===== src/rtl/spi_pkg.sv =====
// Shared types and default sizes for the SPI serial-to-parallel receive path.
package spi_pkg;

    typedef enum logic [1:0] {
        IDLE = 2'd0,
        HEAD = 2'd1,
        DATA = 2'd2,
        DONE = 2'd3
    } state_t;

    localparam int HEAD_W_DEF  = 2;
    localparam int DATA_W_DEF  = 14;
    localparam int FRAME_W_DEF = HEAD_W_DEF + DATA_W_DEF;

    function automatic int max_int(input int a, input int b);
        return (a > b) ? a : b;
    endfunction

endpackage


===== src/rtl/spi_s2p_if.sv =====
// SPI pad signals plus the parallel receive outputs, bundled as one bus.
interface spi_s2p_if #(
    parameter int HEAD_W = spi_pkg::HEAD_W_DEF,
    parameter int DATA_W = spi_pkg::DATA_W_DEF
);
    logic              sck;
    logic              cs;
    logic              mosi;
    logic              head_flag;
    logic [HEAD_W-1:0] cmd_out;
    logic [DATA_W-1:0] data_out;
    logic              data_valid;
    logic              frame_err;
    logic              busy;

    modport slave (
        input  sck, cs, mosi,
        output head_flag, cmd_out, data_out, data_valid, frame_err, busy
    );

    modport master (
        output sck, cs, mosi,
        input  head_flag, cmd_out, data_out, data_valid, frame_err, busy
    );

endinterface


===== src/rtl/sync_edge.sv =====
// Multi-stage synchroniser for an asynchronous input with edge detection on
// the synchronised level; reset value matches the line's idle state.
module sync_edge #(
    parameter int   STAGES    = 2,
    parameter logic RESET_VAL = 1'b0
) (
    input  logic clk,
    input  logic rst,
    input  logic d_in,
    output logic level,
    output logic rise,
    output logic fall
);

    logic [STAGES-1:0] sync_q;
    logic [STAGES-1:0] sync_d;
    logic              prev_q;
    logic              prev_d;

    always_comb begin
        sync_d = {sync_q[STAGES-2:0], d_in};
        prev_d = sync_q[STAGES-1];
    end

    always_ff @(posedge clk or posedge rst) begin
        if (rst) begin
            sync_q <= {STAGES{RESET_VAL}};
            prev_q <= RESET_VAL;
        end else begin
            sync_q <= sync_d;
            prev_q <= prev_d;
        end
    end

    // Edges compare two flopped copies, so no input reaches these outputs combinationally.
    assign level = sync_q[STAGES-1];
    assign rise  = sync_q[STAGES-1] & ~prev_q;
    assign fall  = ~sync_q[STAGES-1] & prev_q;

endmodule


===== src/rtl/spi_s2p.sv =====
// SPI mode-0 slave receive path: oversamples sck/cs/mosi in the clk domain and
// deserialises each frame into a header (command) field and a data word.
module spi_s2p
    import spi_pkg::*;
#(
    parameter int HEAD_W      = HEAD_W_DEF,
    parameter int DATA_W      = DATA_W_DEF,
    parameter int SYNC_STAGES = 2
) (
    input  logic     clk,
    input  logic     rst,
    spi_s2p_if.slave bus
);

    localparam int FRAME_W = HEAD_W + DATA_W;
    localparam int CNT_W   = $clog2(FRAME_W + 1);
    // Only the widest field ever has to be reassembled, so the shifter is one bit shorter than it.
    localparam int SHIFT_W = max_int(HEAD_W, DATA_W) - 1;

    logic sck_rise;
    logic cs_rise;
    logic cs_fall;
    logic mosi_s;
    logic sck_level_unused;
    logic sck_fall_unused;
    logic cs_level_unused;
    logic mosi_rise_unused;
    logic mosi_fall_unused;

    sync_edge #(
        .STAGES    (SYNC_STAGES),
        .RESET_VAL (1'b0)
    ) u_sync_sck (
        .clk   (clk),
        .rst   (rst),
        .d_in  (bus.sck),
        .level (sck_level_unused),
        .rise  (sck_rise),
        .fall  (sck_fall_unused)
    );

    sync_edge #(
        .STAGES    (SYNC_STAGES),
        .RESET_VAL (1'b1)
    ) u_sync_cs (
        .clk   (clk),
        .rst   (rst),
        .d_in  (bus.cs),
        .level (cs_level_unused),
        .rise  (cs_rise),
        .fall  (cs_fall)
    );

    sync_edge #(
        .STAGES    (SYNC_STAGES),
        .RESET_VAL (1'b0)
    ) u_sync_mosi (
        .clk   (clk),
        .rst   (rst),
        .d_in  (bus.mosi),
        .level (mosi_s),
        .rise  (mosi_rise_unused),
        .fall  (mosi_fall_unused)
    );

    state_t             state_q,     state_d;
    logic [CNT_W-1:0]   cnt_q,       cnt_d;
    logic [SHIFT_W-1:0] shift_q,     shift_d;
    logic               head_flag_q, head_flag_d;
    logic [HEAD_W-1:0]  cmd_q,       cmd_d;
    logic [DATA_W-1:0]  data_q,      data_d;
    logic               valid_q,     valid_d;
    logic               err_q,       err_d;
    logic               busy_q,      busy_d;
    logic [SHIFT_W:0]   shifted;

    always_comb begin
        shifted     = {shift_q, mosi_s};
        state_d     = state_q;
        cnt_d       = cnt_q;
        shift_d     = shift_q;
        head_flag_d = head_flag_q;
        cmd_d       = cmd_q;
        data_d      = data_q;
        valid_d     = 1'b0;
        err_d       = 1'b0;

        case (state_q)
            IDLE: begin
                if (cs_fall) begin
                    state_d = HEAD;
                    cnt_d   = '0;
                    shift_d = '0;
                end
            end

            HEAD: begin
                if (sck_rise) begin
                    shift_d = shifted[SHIFT_W-1:0];
                    cnt_d   = cnt_q + CNT_W'(1);
                    if (cnt_q == CNT_W'(HEAD_W - 1)) begin
                        cmd_d       = shifted[HEAD_W-1:0];
                        head_flag_d = 1'b1;
                        state_d     = DATA;
                    end
                end
                // A header that is not complete before cs rises is discarded.
                if (cs_rise) begin
                    state_d     = IDLE;
                    head_flag_d = 1'b0;
                    cmd_d       = cmd_q;
                    err_d       = 1'b1;
                end
            end

            DATA: begin
                if (sck_rise) begin
                    shift_d = shifted[SHIFT_W-1:0];
                    cnt_d   = cnt_q + CNT_W'(1);
                    if (cnt_q == CNT_W'(FRAME_W - 1)) begin
                        data_d  = shifted[DATA_W-1:0];
                        valid_d = 1'b1;
                        state_d = DONE;
                    end
                end
                // cs rising together with the final bit still counts as a complete frame.
                if (cs_rise) begin
                    state_d     = IDLE;
                    head_flag_d = 1'b0;
                    err_d       = ~valid_d;
                end
            end

            DONE: begin
                if (cs_rise) begin
                    state_d     = IDLE;
                    head_flag_d = 1'b0;
                end
            end

            default: begin
                state_d     = IDLE;
                head_flag_d = 1'b0;
            end
        endcase

        busy_d = (state_d != IDLE);
    end

    always_ff @(posedge clk or posedge rst) begin
        if (rst) begin
            state_q     <= IDLE;
            cnt_q       <= '0;
            shift_q     <= '0;
            head_flag_q <= 1'b0;
            cmd_q       <= '0;
            data_q      <= '0;
            valid_q     <= 1'b0;
            err_q       <= 1'b0;
            busy_q      <= 1'b0;
        end else begin
            state_q     <= state_d;
            cnt_q       <= cnt_d;
            shift_q     <= shift_d;
            head_flag_q <= head_flag_d;
            cmd_q       <= cmd_d;
            data_q      <= data_d;
            valid_q     <= valid_d;
            err_q       <= err_d;
            busy_q      <= busy_d;
        end
    end

    assign bus.head_flag  = head_flag_q;
    assign bus.cmd_out    = cmd_q;
    assign bus.data_out   = data_q;
    assign bus.data_valid = valid_q;
    assign bus.frame_err  = err_q;
    assign bus.busy       = busy_q;

endmodule


===== src/flat_wrapper.sv =====
// flat-port wrapper written by rule: the top's interface ports become plain ports
module spi_s2p_flat import spi_pkg::*;
#(
    parameter int HEAD_W      = HEAD_W_DEF,
    parameter int DATA_W      = DATA_W_DEF,
    parameter int SYNC_STAGES = 2
)
  (clk, rst, bus_sck, bus_cs, bus_mosi, bus_head_flag, bus_cmd_out, bus_data_out, bus_data_valid, bus_frame_err, bus_busy);
  spi_s2p_if #(.HEAD_W(HEAD_W), .DATA_W(DATA_W)) bus_i ();
  input  logic clk;
  input  logic rst;
  input wire logic [$bits(bus_i.sck)-1:0] bus_sck;
  input wire logic [$bits(bus_i.cs)-1:0] bus_cs;
  input wire logic [$bits(bus_i.mosi)-1:0] bus_mosi;
  output wire logic [$bits(bus_i.head_flag)-1:0] bus_head_flag;
  output wire logic [$bits(bus_i.cmd_out)-1:0] bus_cmd_out;
  output wire logic [$bits(bus_i.data_out)-1:0] bus_data_out;
  output wire logic [$bits(bus_i.data_valid)-1:0] bus_data_valid;
  output wire logic [$bits(bus_i.frame_err)-1:0] bus_frame_err;
  output wire logic [$bits(bus_i.busy)-1:0] bus_busy;
  assign bus_i.sck = bus_sck;
  assign bus_i.cs = bus_cs;
  assign bus_i.mosi = bus_mosi;
  assign bus_head_flag = bus_i.head_flag;
  assign bus_cmd_out = bus_i.cmd_out;
  assign bus_data_out = bus_i.data_out;
  assign bus_data_valid = bus_i.data_valid;
  assign bus_frame_err = bus_i.frame_err;
  assign bus_busy = bus_i.busy;
  spi_s2p #(.HEAD_W(HEAD_W), .DATA_W(DATA_W), .SYNC_STAGES(SYNC_STAGES)) u_core (.clk(clk), .rst(rst), .bus(bus_i));
endmodule

===== config.mk =====
export PLATFORM = asap7
export DESIGN_NAME = spi_s2p_flat
export DESIGN_NICKNAME = d
export VERILOG_FILES = /design/src/rtl/spi_pkg.sv /design/src/rtl/spi_s2p_if.sv /design/src/rtl/sync_edge.sv /design/src/rtl/spi_s2p.sv /design/src/flat_wrapper.sv
export SDC_FILE = /design/constraint.sdc
export NUM_CORES = 1
export LEC_CHECK = 0
export ABC_CLOCK_PERIOD_IN_PS = 570
export BUFFER_PORTS_ARGS = -buffer_cell BUFx4_ASAP7_75t_R
export CORE_MARGIN = 1.5
export CORE_UTILIZATION = 58
export CORNER = TC
export CTS_BUF_LIST = BUFx8_ASAP7_75t_R BUFx16f_ASAP7_75t_R
export DETAILED_ROUTE_END_ITERATION = 6
export PLACE_DENSITY_LB_ADDON = 0.15
export SETUP_SLACK_MARGIN = 5.0
export SYNTH_ARGS = -nofsm -noshare
export SYNTH_HDL_FRONTEND = slang
export SYNTH_HIERARCHICAL = 1
export SYNTH_MINIMUM_KEEP_SIZE = 0
export SYNTH_SLANG_ARGS = --single-unit

===== constraint.sdc =====
# times in ps, capacitances in fF
create_clock -name clk -period 570 [get_ports clk]
set_clock_uncertainty 10 [all_clocks]
set_input_delay 28.5 -clock clk [delete_from_list [all_inputs] [get_ports clk]]
set_output_delay 28.5 -clock clk [all_outputs]
set_load 2 [all_outputs]

After elaboration in Yosys (flattened, before gate mapping)
Index checks and enable logic that the tools add are counted.
{ "classes": {"shifts": 0, "n_eq_ne": 10, "div_mod_pow": 0, "n_addsub": 1, "n_lt_le_gt_ge": 0, "n_bitwise": 8, "reduce_logical": 10, "multipliers": 0, "muxes": 27} }
{ "op_table": {"columns": ["cell", "n"], "rows": [
  ["$mux W13", 2],
  ["$pmux W13 S2", 1],
  ["$mux W2", 8],
  ["$mux W1", 10],
  ["$mux W5", 2],
  ["$pmux W5 S2", 1],
  ["$pmux W2 S4", 1],
  ["$reduce_and A4 Y1", 2],
  ["$ne A2 B1 Y1 const B", 3],
  ["$ne A3 B1 Y1 const B", 2],
  ["$reduce_and A3 Y1", 2],
  ["$reduce_bool A2 Y1", 3],
  ["$add A5 B1 Y5 const B", 1],
  ["$eq A5 B1 Y1 const B", 1],
  ["$eq A5 B4 Y1 const B", 1],
  ["$not A1 Y1", 5],
  ["$eq A2 B2 Y1 const B", 2],
  ["$pmux W1 S2", 2],
  ["$reduce_or A2 Y1", 2],
  ["$and A1 B1 Y1", 3],
  ["$eq A2 B1 Y1 const B", 1],
  ["$logic_not A2 Y1", 1]
]} }
{ "word_totals": {"memories": 0, "mem_bits_rw": 0, "input_bits": 5, "latch_bits": 0, "out_inout_bits": 20, "romBits": 0, "regBits": 48} }

Logic depth before layout (Yosys ltp)
Gate-level depths: netlist of run 1.
{ "depth": {"word_depth": 7, "ltp_mapped": 7} }

Cells and area by module
Netlist of run 1, hierarchy kept.
{ "by_module_without_submodules": {"columns": ["mod", "area_each_um2", "instances", "cells_per_inst"], "rows": [
  ["spi_s2p", 28.066, 1, 185],
  ["sync_edge", 1.589, 3, 9]
]} }

Worst setup path before layout of run 1
Ideal clock, no wire load.
{ "synth_path": {"path_kind": "register -> register", "from": "reg u_core.cnt_q[2]", "to": "reg u_core.data_q[1], in the netlist u_core/bus.data_out[1]", "slack_ps": 289.5, "arrival_ps": 245.0, "period_less_slack_ps": 280.5, "setup_ps": 25.5, "stages_incl_launch_ff": 6, "path_cell_list": "DFFASRHQNx1 > OR4x1 > OR4x2 > BUFx6f > AND2x2 > AOI21x1"} }
{ "synth_via": {"elab_chain_len": 2} }
{ "synth_lines": {"columns": ["element", "line_no", "text"], "rows": [
  ["start: declaration", "spi_s2p.sv:67", "logic [CNT_W-1:0] cnt_q, cnt_d;"],
  ["start signal: assignment", "spi_s2p.sv:163", "cnt_q <= cnt_d;"],
  ["$eq A5 B4 Y1", "spi_s2p.sv:120", "if (cnt_q == CNT_W'(FRAME_W - 1)) begin"],
  ["$reduce_and A3 Y1 (no line)", null, null],
  ["end signal: assignment", "spi_s2p.sv:167", "data_q <= data_d;"],
  ["end: declaration", "spi_s2p.sv:71", "logic [DATA_W-1:0] data_q, data_d;"]
]} }
Every way passes these cells.
A chain may end at the register's enable or synchronous reset.

Worst setup path after layout of run 1
{ "layout_path": {"from": "reg u_core.cnt_q[0]", "to": "reg u_core.valid_q, in the netlist u_core/bus.data_valid"} }
{ "layout_via": {"elab_chain_len": 5} }
{ "layout_lines": {"columns": ["element", "line_no", "text"], "rows": [
  ["$eq A5 B4 Y1", "spi_s2p.sv:120", null],
  ["$mux W1", "spi_s2p.sv:120", null],
  ["$mux W1", "spi_s2p.sv:117", "if (sck_rise) begin"],
  ["$mux W1 (2 in a row)", "spi_s2p.sv:88", "case (state_q)"],
  ["end signal: assignment", "spi_s2p.sv:168", "valid_q <= valid_d;"],
  ["end: declaration", "spi_s2p.sv:72", "logic valid_q, valid_d;"]
]} }
Every way passes these cells. The select of a mux whose other input is x is not followed.

==> run metrics, run 1 <==
Mapped Avg Cell Area around 0.15 µm²; Mapped Area 32.1 µm²; Hold Buf Count CTS 8; die area roughly 110 µm²; leakage ~28 nW; fin nets 287; Post-Route WL ~500 µm; clock-pin slew on the worst setup and hold paths between 15 and 20 ps; Die Width ~10 µm; post-layout instance area around 39 µm²; Worst Setup Start Kind flip-flop; Congestion Overflow GR 0; first-pass GRT wire length 851 µm; worst skew pair latency 49 ps; RSZ-0062 raised after global routing no; Crit. End Element flip-flop; Clock Tree Buf Depth 2; Syn. warnings 36; Worst VDD drop 1.33 mV; WP buf/inv 1; largest net degree at the start of global routing around 40; DRC 0; Worst-Margin Slew about 170 ps; routability-driven placement congestion ratio 0.513; Max transition margin between 40% and 50%; crit-path max FO 16; DRT antenna net count 0; vias in the first global route 1878; final slew viol count 0; core area ~54 µm²; CP arrival between 300 and 400 ps; PostCTS Resize Cnt 0; CTS root buffer BUFx8; HP Class primary input to asynchronous set/reset pin; Initial Util between 50% and 60%; final hold vios 0; H-Tree Depth 2; status completed; vias between 2000 and 2500; Final setup viols 0; Power Density around 5600 nW/µm²; Area after DPL ~37 µm²; post-CTS setup buffers 0; setup TNS 0 ps; Final Power 220 µW; TritonCTS clock tree done; fin crit share ~55%; cells along the critical path OR4x1 -> OR4x2 -> INVx2; Chip Height 10.4 µm; Diodes inserted 0; Via density 5.94; DP Wirelength roughly 360 µm; crit path time final approximately 310 ps; drt wl/cell between 1 and 1.5 µm; Initial DRT Pass Iterations 2; Num CTS Buffers 5; share of post-route cells with drive strength above 1 25.1%; most frequent cells in the layout DFFASRHQNx1 (48), TIEHIx1 (48), INVx1 (36); Worst EP required roughly 580 ps; initial DRC count 54; critical path's largest stage delay roughly 87 ps; Post-Synthesis Cells ~210; Max-Cap Viols 0; kind of critical path flip-flop to flip-flop; total clock sinks 48; slowest cell on the critical path DFFASRHQNx1; Area growth, synth to finish 21.5%; Cell Rows 27; IO Port Bufs 24; Tot GR Track Use under 10%; io pins 25; f_max roughly 3.2 GHz; delay-heaviest family, CP simple AND/OR/NAND/NOR gates
==> flip-flops by register name, summed over array words and instances, names as in the netlist <==
register / flops
u_core/u_sync_sck/prev_q: 1
u_core/u_sync_cs/sync_q: 2
u_core/bus.data_out: 14
u_core/u_sync_cs/prev_q: 1
u_core/cnt_q: 5
u_core/shift_q: 13
u_core/bus.busy: 1
u_core/bus.frame_err: 1
u_core/bus.cmd_out: 2
u_core/bus.head_flag: 1
u_core/u_sync_sck/sync_q: 2
u_core/u_sync_mosi/sync_q: 2
u_core/state_q: 2
u_core/bus.data_valid: 1
==> layout make-up <==
| class | instances | area [µm²] |
|---|---|---|
| Tie cell | 48 | 2.10 |
| Tap cell | 54 | 1.57 |
| Inverter | 40 | 1.90 |
| Clock buffer | 7 | 1.22 |
| Fill cell | 280 | 14.9 |
| Sequential cell | 48 | 18.2 |
| Multi-Input combinational cell | 106 | 10.8 |
| Clock inverter | 1 | 0.0729 |
| Timing Repair Buffer | 33 | 3.12 |
==> stage by stage <==
stage,hold slack (ps),utilization (%),worst slack [ps],std cells
6_report,0.934,72.4,257,337
5_1_grt,1.01,72.4,252,337
4_1_cts,1.11,72.4,261,337
3_5_place_dp,31.1,68.9,258,321
3_3_place_gp,30.7,68.9,263,321
2_1_floorplan,2.46,-,290,252
==> metal layers <==
metal  GRT usage, %  wire length, µm
M5             1.55                7
M2             12.8              202
M6                0                0
M4             2.37               44
M3             11.6              240
M7                0                0
==> power breakdown <==
group	total, mW	switching [mW]	internal, mW	leakage [nW]
Sequential	0.0934	0.0138	0.0796	7.22
Clock	0.0745	0.0321	0.0423	1.75
Combinational	0.0522	0.0293	0.0229	19.3
Total	0.220	0.0752	0.145	28.3
==> worst min-delay path: cells and delay by family <==
family,cells,cell delay (ps)
buf+inv,3,58
==> worst paths after layout <==
| path | start | end | slack (ps) | cells past startpoint |
|---|---|---|---|---|
| min in group clk | bus_cs | u_core/u_sync_cs/sync_q[0] | 11 | 3 |
| setup reg to reg | u_core/cnt_q[0] | u_core/bus.data_valid | 257 | 3 |
| max in group asynchronous | rst | u_core/bus.data_out[1] | 483 | 4 |
| hold / removal | rst | u_core/u_sync_cs/sync_q[0] | 0.9 | 3 |
| hold reg to reg | u_core/u_sync_mosi/sync_q[0] | u_core/u_sync_mosi/sync_q[1] | 36 | 1 |
| setup / recovery | u_core/cnt_q[0] | u_core/bus.data_valid | 257 | 3 |
Note: power is estimated with default switching activity, not from simulation.
==> run 2: changes to the inputs <==
--- a/config.mk
+++ b/config.mk
@@ -5,10 +5,10 @@
 export SDC_FILE = /design/constraint.sdc
 export NUM_CORES = 1
 export LEC_CHECK = 0
-export ABC_CLOCK_PERIOD_IN_PS = 570
+export ABC_CLOCK_PERIOD_IN_PS = 270
 export BUFFER_PORTS_ARGS = -buffer_cell BUFx4_ASAP7_75t_R
 export CORE_MARGIN = 1.5
-export CORE_UTILIZATION = 58
+export CORE_UTILIZATION = 53
 export CORNER = TC
 export CTS_BUF_LIST = BUFx8_ASAP7_75t_R BUFx16f_ASAP7_75t_R
 export DETAILED_ROUTE_END_ITERATION = 6
==> constraint.sdc (replaced) <==
# times in ps, capacitances in fF
create_clock -name clk -period 270 [get_ports clk]
set_clock_uncertainty 10 [all_clocks]
set_input_delay 13.5 -clock clk [delete_from_list [all_inputs] [get_ports clk]]
set_output_delay 13.5 -clock clk [all_outputs]
set_load 2 [all_outputs]
==> run 2 against run 1 <==
  * Register-to-register slack lost 240 ps
  * Clock power grew 74%
  * Clock-buffer cell count shrank 2
  * Highest routed layer unchanged
  * Power grew 110%
  * Final cell count grew 6.5%
  * Non-clock buffer count grew 21
  * Die area grew 6.7%
  * Cell area grew 4.4%
  * Combinational power grew to 2.6 times the previous value
==> run metrics, run 2 (synthesized netlist as in run 1, its figures left out) <==
routability-driven placement congestion ratio roughly 0.52; Crit. End Element flip-flop; max reg flops 14; FILL cells 295; crit-path max FO 12; FF-to-FF path depth 5; post-route setup slack between 15 and 20 ps; PostCTS Resize Cnt 0; Post-Route WL 538 µm; DP Wirelength 379 µm; share of post-route cells with drive strength above 1 roughly 30%; TritonCTS clock tree done; Final Hold Slack 13.2 ps; slowest cell on the critical path DFFASRHQNx1; Worst Setup Start Kind flip-flop; placed cells roughly 340; IO Port Bufs 24; Tot GR Track Use roughly 6%; total clock sinks 48; Chip Height between 10 and 15 µm; Power Density about 11000 nW/µm²; initial DRC count 33; DRT antenna net count 0; status completed; Max-Cap Viols 0; io pins 25; first-pass GRT wire length around 900 µm; f_max 3.98 GHz; Cell Rows 28; leakage approximately 32 nW; most frequent cells in the layout DFFASRHQNx1 (48), TIEHIx1 (48), INVx1 (37); Worst VDD drop about 3.3 mV; Final Power 453 µW; Worst EP required 289 ps; pre-CTS WS a little over 0.8 ps; reg2reg end u_core/bus.data_valid; drt wl/cell about 1.5 µm; Diodes inserted 0; Multi-input gate area 10.9 µm²; Num CTS Buffers 5; delay-heaviest family, CP simple AND/OR/NAND/NOR gates; Clock Tree Buf Depth 2; CP most frequent cell BUFx6f; core area around 60 µm²; Final setup viols 0; final hold vios 0; hold path start bus_cs; flop2flop setup slack 18 ps; Area growth, synth to finish 26.9%; Via density 5.73; DRC 0; worst hold path cell count 4; Non-Filler Instances roughly 360; fin crit share slightly above 90%; vias about 2100; crit path time final around 250 ps; sequential cell area approximately 18 µm²; largest net degree at the start of global routing a little over 40; WP buf/inv 3; H-Tree Depth 2; kind of critical path flip-flop to flip-flop; vias in the first global route 1999; fin nets a little over 300; Hold Path Sink u_core/u_sync_cs/sync_q[0]; post-layout instance area between 40 and 50 µm²; reg-to-reg startpoint u_core/cnt_q[1]; Max transition margin 60.7%; CP arrival between 200 and 300 ps; Die Width between 10 and 15 µm; clock-pin slew on the worst setup and hold paths approximately 17 ps; worst skew pair latency a little under 50 ps; critical path's largest stage delay 64 ps; CTS root buffer BUFx8; RSZ-0062 raised after global routing no; HP Class primary input to flip-flop; cells along the critical path OR4x1 -> OR4x2 -> BUFx6f -> INVx2 -> BUFx6f; final slew viol count 0; die area around 120 µm²; Area after DPL ~39 µm²; Congestion Overflow GR 0; Worst-Margin Slew 126 ps; Initial DRT Pass Iterations 2; Initial Util between 50% and 60%
## run 2: cell types whose count changed in the layout (fill, tap and decap cells not counted), sizes merged
cell | previous run | this run
BUF | 40 | 59
INV | 41 | 42
## run 2: layer usage
layer  share of wire (%)  GRT usage (%)  wire length, µm  vias to the layer above
M1                     -              -                -                      804
M2                    40           13.7              214                     1146
M3                    51           12.4              272                       92
M4                   7.1           1.95               38                       14
M5                   2.4           1.87               13                        0
M6                     0              0                0                        0
M7                     0              0                0                        -
## run 2: worst max-delay path by stage
stage / slack [ps] / start / end / cells after the start
after floorplan: -6 / u_core/cnt_q[0] / u_core/bus.data_out[2] / 6
after global placement: 7 / u_core/u_sync_sck/sync_q[1] / u_core/bus.data_valid / 6
after detailed placement: 0.8 / u_core/u_sync_sck/sync_q[1] / u_core/bus.data_out[12] / 6
after CTS: 5 / u_core/u_sync_sck/sync_q[1] / u_core/bus.data_out[3] / 6
after global routing: 12 / u_core/cnt_q[0] / u_core/bus.data_valid / 5
final: 18 / u_core/cnt_q[1] / u_core/bus.data_valid / 5
## run 2: worst reg2reg max path, stage by stage, from the launching register on
cell and delay (ps):
DFFASRHQNx1 64, OR4x1 45, OR4x2 51, BUFx6f 25, INVx2 13, BUFx6f 22
## run 2: power by group
part | leakage [nW] | internal [mW] | total, mW | switching (mW)
registers | 7.22 | 0.168 | 0.188 | 0.0199
clock network | 1.27 | 0.0650 | 0.130 | 0.0646
logic | 23.3 | 0.0604 | 0.135 | 0.0751
total | 31.8 | 0.294 | 0.453 | 0.160
## run 2: area by class of cell
| class | count | share of cell area, % |
|---|---|---|
| clock buffer | 5 | 2.15 |
| inverter | 40 | 4.65 |
| tap | 56 | 4.01 |
| clock inverter | 2 | 0.250 |
| timing repair buffer | 54 | 12.4 |
| tie | 48 | 5.15 |
| sequential | 48 | 44.6 |
| multi-input combinational | 106 | 26.8 |
## run 2: per-stage QoR
step | util, % | setup TNS, ps
5_1_grt | 69.8 | 0
4_1_cts | 69.4 | 0
2_1_floorplan | - | -49.1
3_5_place_dp | 66.1 | 0
6_report | 69.8 | 0
3_3_place_gp | 66.1 | 0
## run 2: repair_timing
| item | in CTS | in global routing |
|---|---|---|
| setup endpoints to repair | 0 | 15 |
| hold buffers | 13 | 0 |
| setup buffers | 0 | 2 |
| hold endpoints to repair | 11 | 0 |
==> run 3: changes to the inputs <==
--- a/config.mk
+++ b/config.mk
@@ -6,13 +6,13 @@
 export NUM_CORES = 1
 export LEC_CHECK = 0
 export ABC_CLOCK_PERIOD_IN_PS = 270
-export BUFFER_PORTS_ARGS = -buffer_cell BUFx4_ASAP7_75t_R
 export CORE_MARGIN = 1.5
-export CORE_UTILIZATION = 53
+export CORE_UTILIZATION = 56
 export CORNER = TC
 export CTS_BUF_LIST = BUFx8_ASAP7_75t_R BUFx16f_ASAP7_75t_R
 export DETAILED_ROUTE_END_ITERATION = 6
-export PLACE_DENSITY_LB_ADDON = 0.15
+export DONT_BUFFER_PORTS = 1
+export PLACE_DENSITY = 0.89
 export SETUP_SLACK_MARGIN = 5.0
 export SYNTH_ARGS = -nofsm -noshare
 export SYNTH_HDL_FRONTEND = slang
==> constraint.sdc (replaced) <==
# times in ps, capacitances in fF
create_clock -name clk -period 270 [get_ports clk]
set_clock_uncertainty 10 [all_clocks]
set_input_delay 40.5 -clock clk [delete_from_list [all_inputs] [get_ports clk]]
set_output_delay 40.5 -clock clk [all_outputs]
set_load 2 [all_outputs]
==> run 3 against run 2 <==
  * Via count down 1.5%
  * Highest routed layer unchanged
  * Combinational power down 12%
  * Clock-buffer cell count unchanged
  * Cell area down 6.0%
  * Critical path depth unchanged
  * Sequential power about the same
  * Final cell count down 8.1%
  * Maximum frequency down 2.8%
  * First-iteration DRC count up 82%
==> run metrics, run 3 (synthesized netlist as in run 1, its figures left out) <==
Initial DRT Pass Iterations 2; IO Port Bufs 0; Final Power approximately 450 µW; slowest cell on the critical path DFFASRHQNx1; crit-path max FO 8; core area about 55 µm²; sw frac a little under two fifths; total clock sinks 48; Gate power share between 20% and 30%; f_max between 3 and 4 GHz; post-CTS setup buffers 0; flop2flop setup slack between 10 and 15 ps; HP Class primary input to asynchronous set/reset pin; DP Wirelength 393 µm; status completed; worst skew pair latency about 50 ps; delay-heaviest family, CP simple AND/OR/NAND/NOR gates; Worst EP required about 290 ps; reg2reg end u_core/bus.data_out[7]; fin crit share a little over nine tenths; CP arrival 279 ps; Crit. End Element flip-flop; largest net degree at the start of global routing 29; vias between 2000 and 2500; M2 WL between 150 and 200 µm; drt wl/cell ~1.6 µm; RSZ-0062 raised after global routing no; Max-Cap Viols 0; sequential cell area 18.2 µm²; Multi-input gate area between 10 and 15 µm²; crit path time final 259 ps; H-Tree Depth 2; share of post-route cells with drive strength above 1 23.2%; placed cells between 300 and 400; initial DRC count 60; routability-driven placement congestion ratio around 0.51; Max transition margin between 60 and 70%; Worst Setup Start Kind flip-flop; Final setup viols 0; WP buf/inv 1; Diodes inserted 0; DRT antenna net count 0; clock-pin slew on the worst setup and hold paths between 15 and 20 ps; TritonCTS clock tree done; Initial Util between 50 and 60%; most frequent cells in the layout DFFASRHQNx1 (48), TIEHIx1 (48), INVx1 (36); post-layout instance area approximately 38 µm²; Area after DPL between 30 and 40 µm²; Clock Tree Buf Depth 2; Non-Filler Instances 330; CTS root buffer BUFx8; Worst-Margin Slew roughly 120 ps; Chip Height 10.6 µm; DRC 0; FF-to-FF path depth 5; sequential power share between 40% and 50%; P_sw roughly 170 µW; Cell Rows 27; cells along the critical path OR4x1 -> OR4x2 -> BUFx4f -> AND2x2 -> AOI21x1; Congestion Overflow GR 0; M3 wire len about 260 µm; Worst VDD drop between 3 and 4 mV; final slew viol count 0; max reg flops 14; WL M4 slightly above 60 µm; Area growth, synth to finish 19.2%; fin nets 280; Power Density around 12000 nW/µm²; critical path's largest stage delay between 60 and 70 ps; FILL cells a little under 300; die area 112 µm²; Die Width 10.6 µm; kind of critical path flip-flop to flip-flop; io pins 25; final hold vios 0; first-pass GRT wire length slightly below 900 µm; Final Hold Slack ~1.9 ps; Via density about 6.1; leakage 26.6 nW; Post-Route WL 524 µm; vias in the first global route 1830; reg-to-reg startpoint u_core/cnt_q[0]; Clk pwr share about a third; Int Pwr roughly 280 µW; Tot GR Track Use ~6%; Num CTS Buffers 5
-- run 3: cell types whose count changed in the layout (fill, tap and decap cells not counted) --
cell          change
BUFx4            -24
BUFx3             -4
INVx3             +2
BUFx2             -1
BUFx4f            +1
CKINVDCx5p33      +1
INVx1             -1
INVx2             -1
-- run 3: area by class of cell --
type | count | area share (%)
repair buffers | 26 | 6.01
flip-flops and latches | 48 | 47.5
multi-input cells | 106 | 28.5
clock inverters | 3 | 1.22
clock buffers | 5 | 2.28
tie cells | 48 | 5.48
well taps | 54 | 4.11
inverters | 40 | 4.95
-- run 3: worst max path at each step --
stage                           startpoint                       to  slack [ps]  depth (start not counted)
2_1_floorplan              u_core/cnt_q[0]   u_core/bus.data_out[2]          -6                          6
3_3_place_gp   u_core/u_sync_sck/sync_q[1]   u_core/bus.data_out[9]          10                          7
3_5_place_dp   u_core/u_sync_sck/sync_q[1]  u_core/bus.data_out[12]           7                          7
4_1_cts        u_core/u_sync_sck/sync_q[1]   u_core/bus.data_out[7]           9                          7
5_1_grt                    u_core/cnt_q[0]   u_core/bus.data_out[7]           7                          5
6_report                   u_core/cnt_q[0]   u_core/bus.data_out[7]          11                          5
-- run 3: through the flow --
stage	setup WS [ps]	util [%]	TNS [ps]
5_1_grt	6.83	69.5	0
4_1_cts	8.61	69.5	0
3_3_place_gp	9.66	65.4	0
3_5_place_dp	6.51	65.4	0
6_report	11.1	69.5	0
2_1_floorplan	-6.41	-	-49.1
-- run 3: per-layer routing --
| layer | GRT usage, % | up-vias | part of all wire (%) |
|---|---|---|---|
| M7 | 0 | - | 0 |
| M6 | 0 | 0 | 0 |
| M5 | 1.69 | 0 | 2.5 |
| M4 | 2.43 | 18 | 12 |
| M3 | 12.3 | 138 | 50 |
| M2 | 13.3 | 1120 | 35 |
| M1 | - | 749 | - |
-- run 3: what timing repair did --
action	in CTS	in global routing
hold buffers	12	0
gates resized for setup	0	1
endpoints found under the setup margin	0	7
endpoints found under the hold margin	23	0
-- run 3: worst register-to-register path, stage delays in order (launching register included) --
cell and delay [ps]:
DFFASRHQNx1 65, OR4x1 46, OR4x2 56, BUFx4f 28
AND2x2 23, AOI21x1 12
-- run 3: power by group through the flow --
| stage | Combinational, mW | Clock (mW) | Sequential (mW) |
|---|---|---|---|
| 2_1_floorplan | 0.105 | 0 | 0.186 |
| 3_3_place_gp | 0.115 | 0 | 0.192 |
| 3_5_place_dp | 0.116 | 0 | 0.192 |
| 4_1_cts | 0.119 | 0.144 | 0.188 |
| 5_1_grt | 0.125 | 0.152 | 0.189 |
| 6_report | 0.119 | 0.143 | 0.188 |
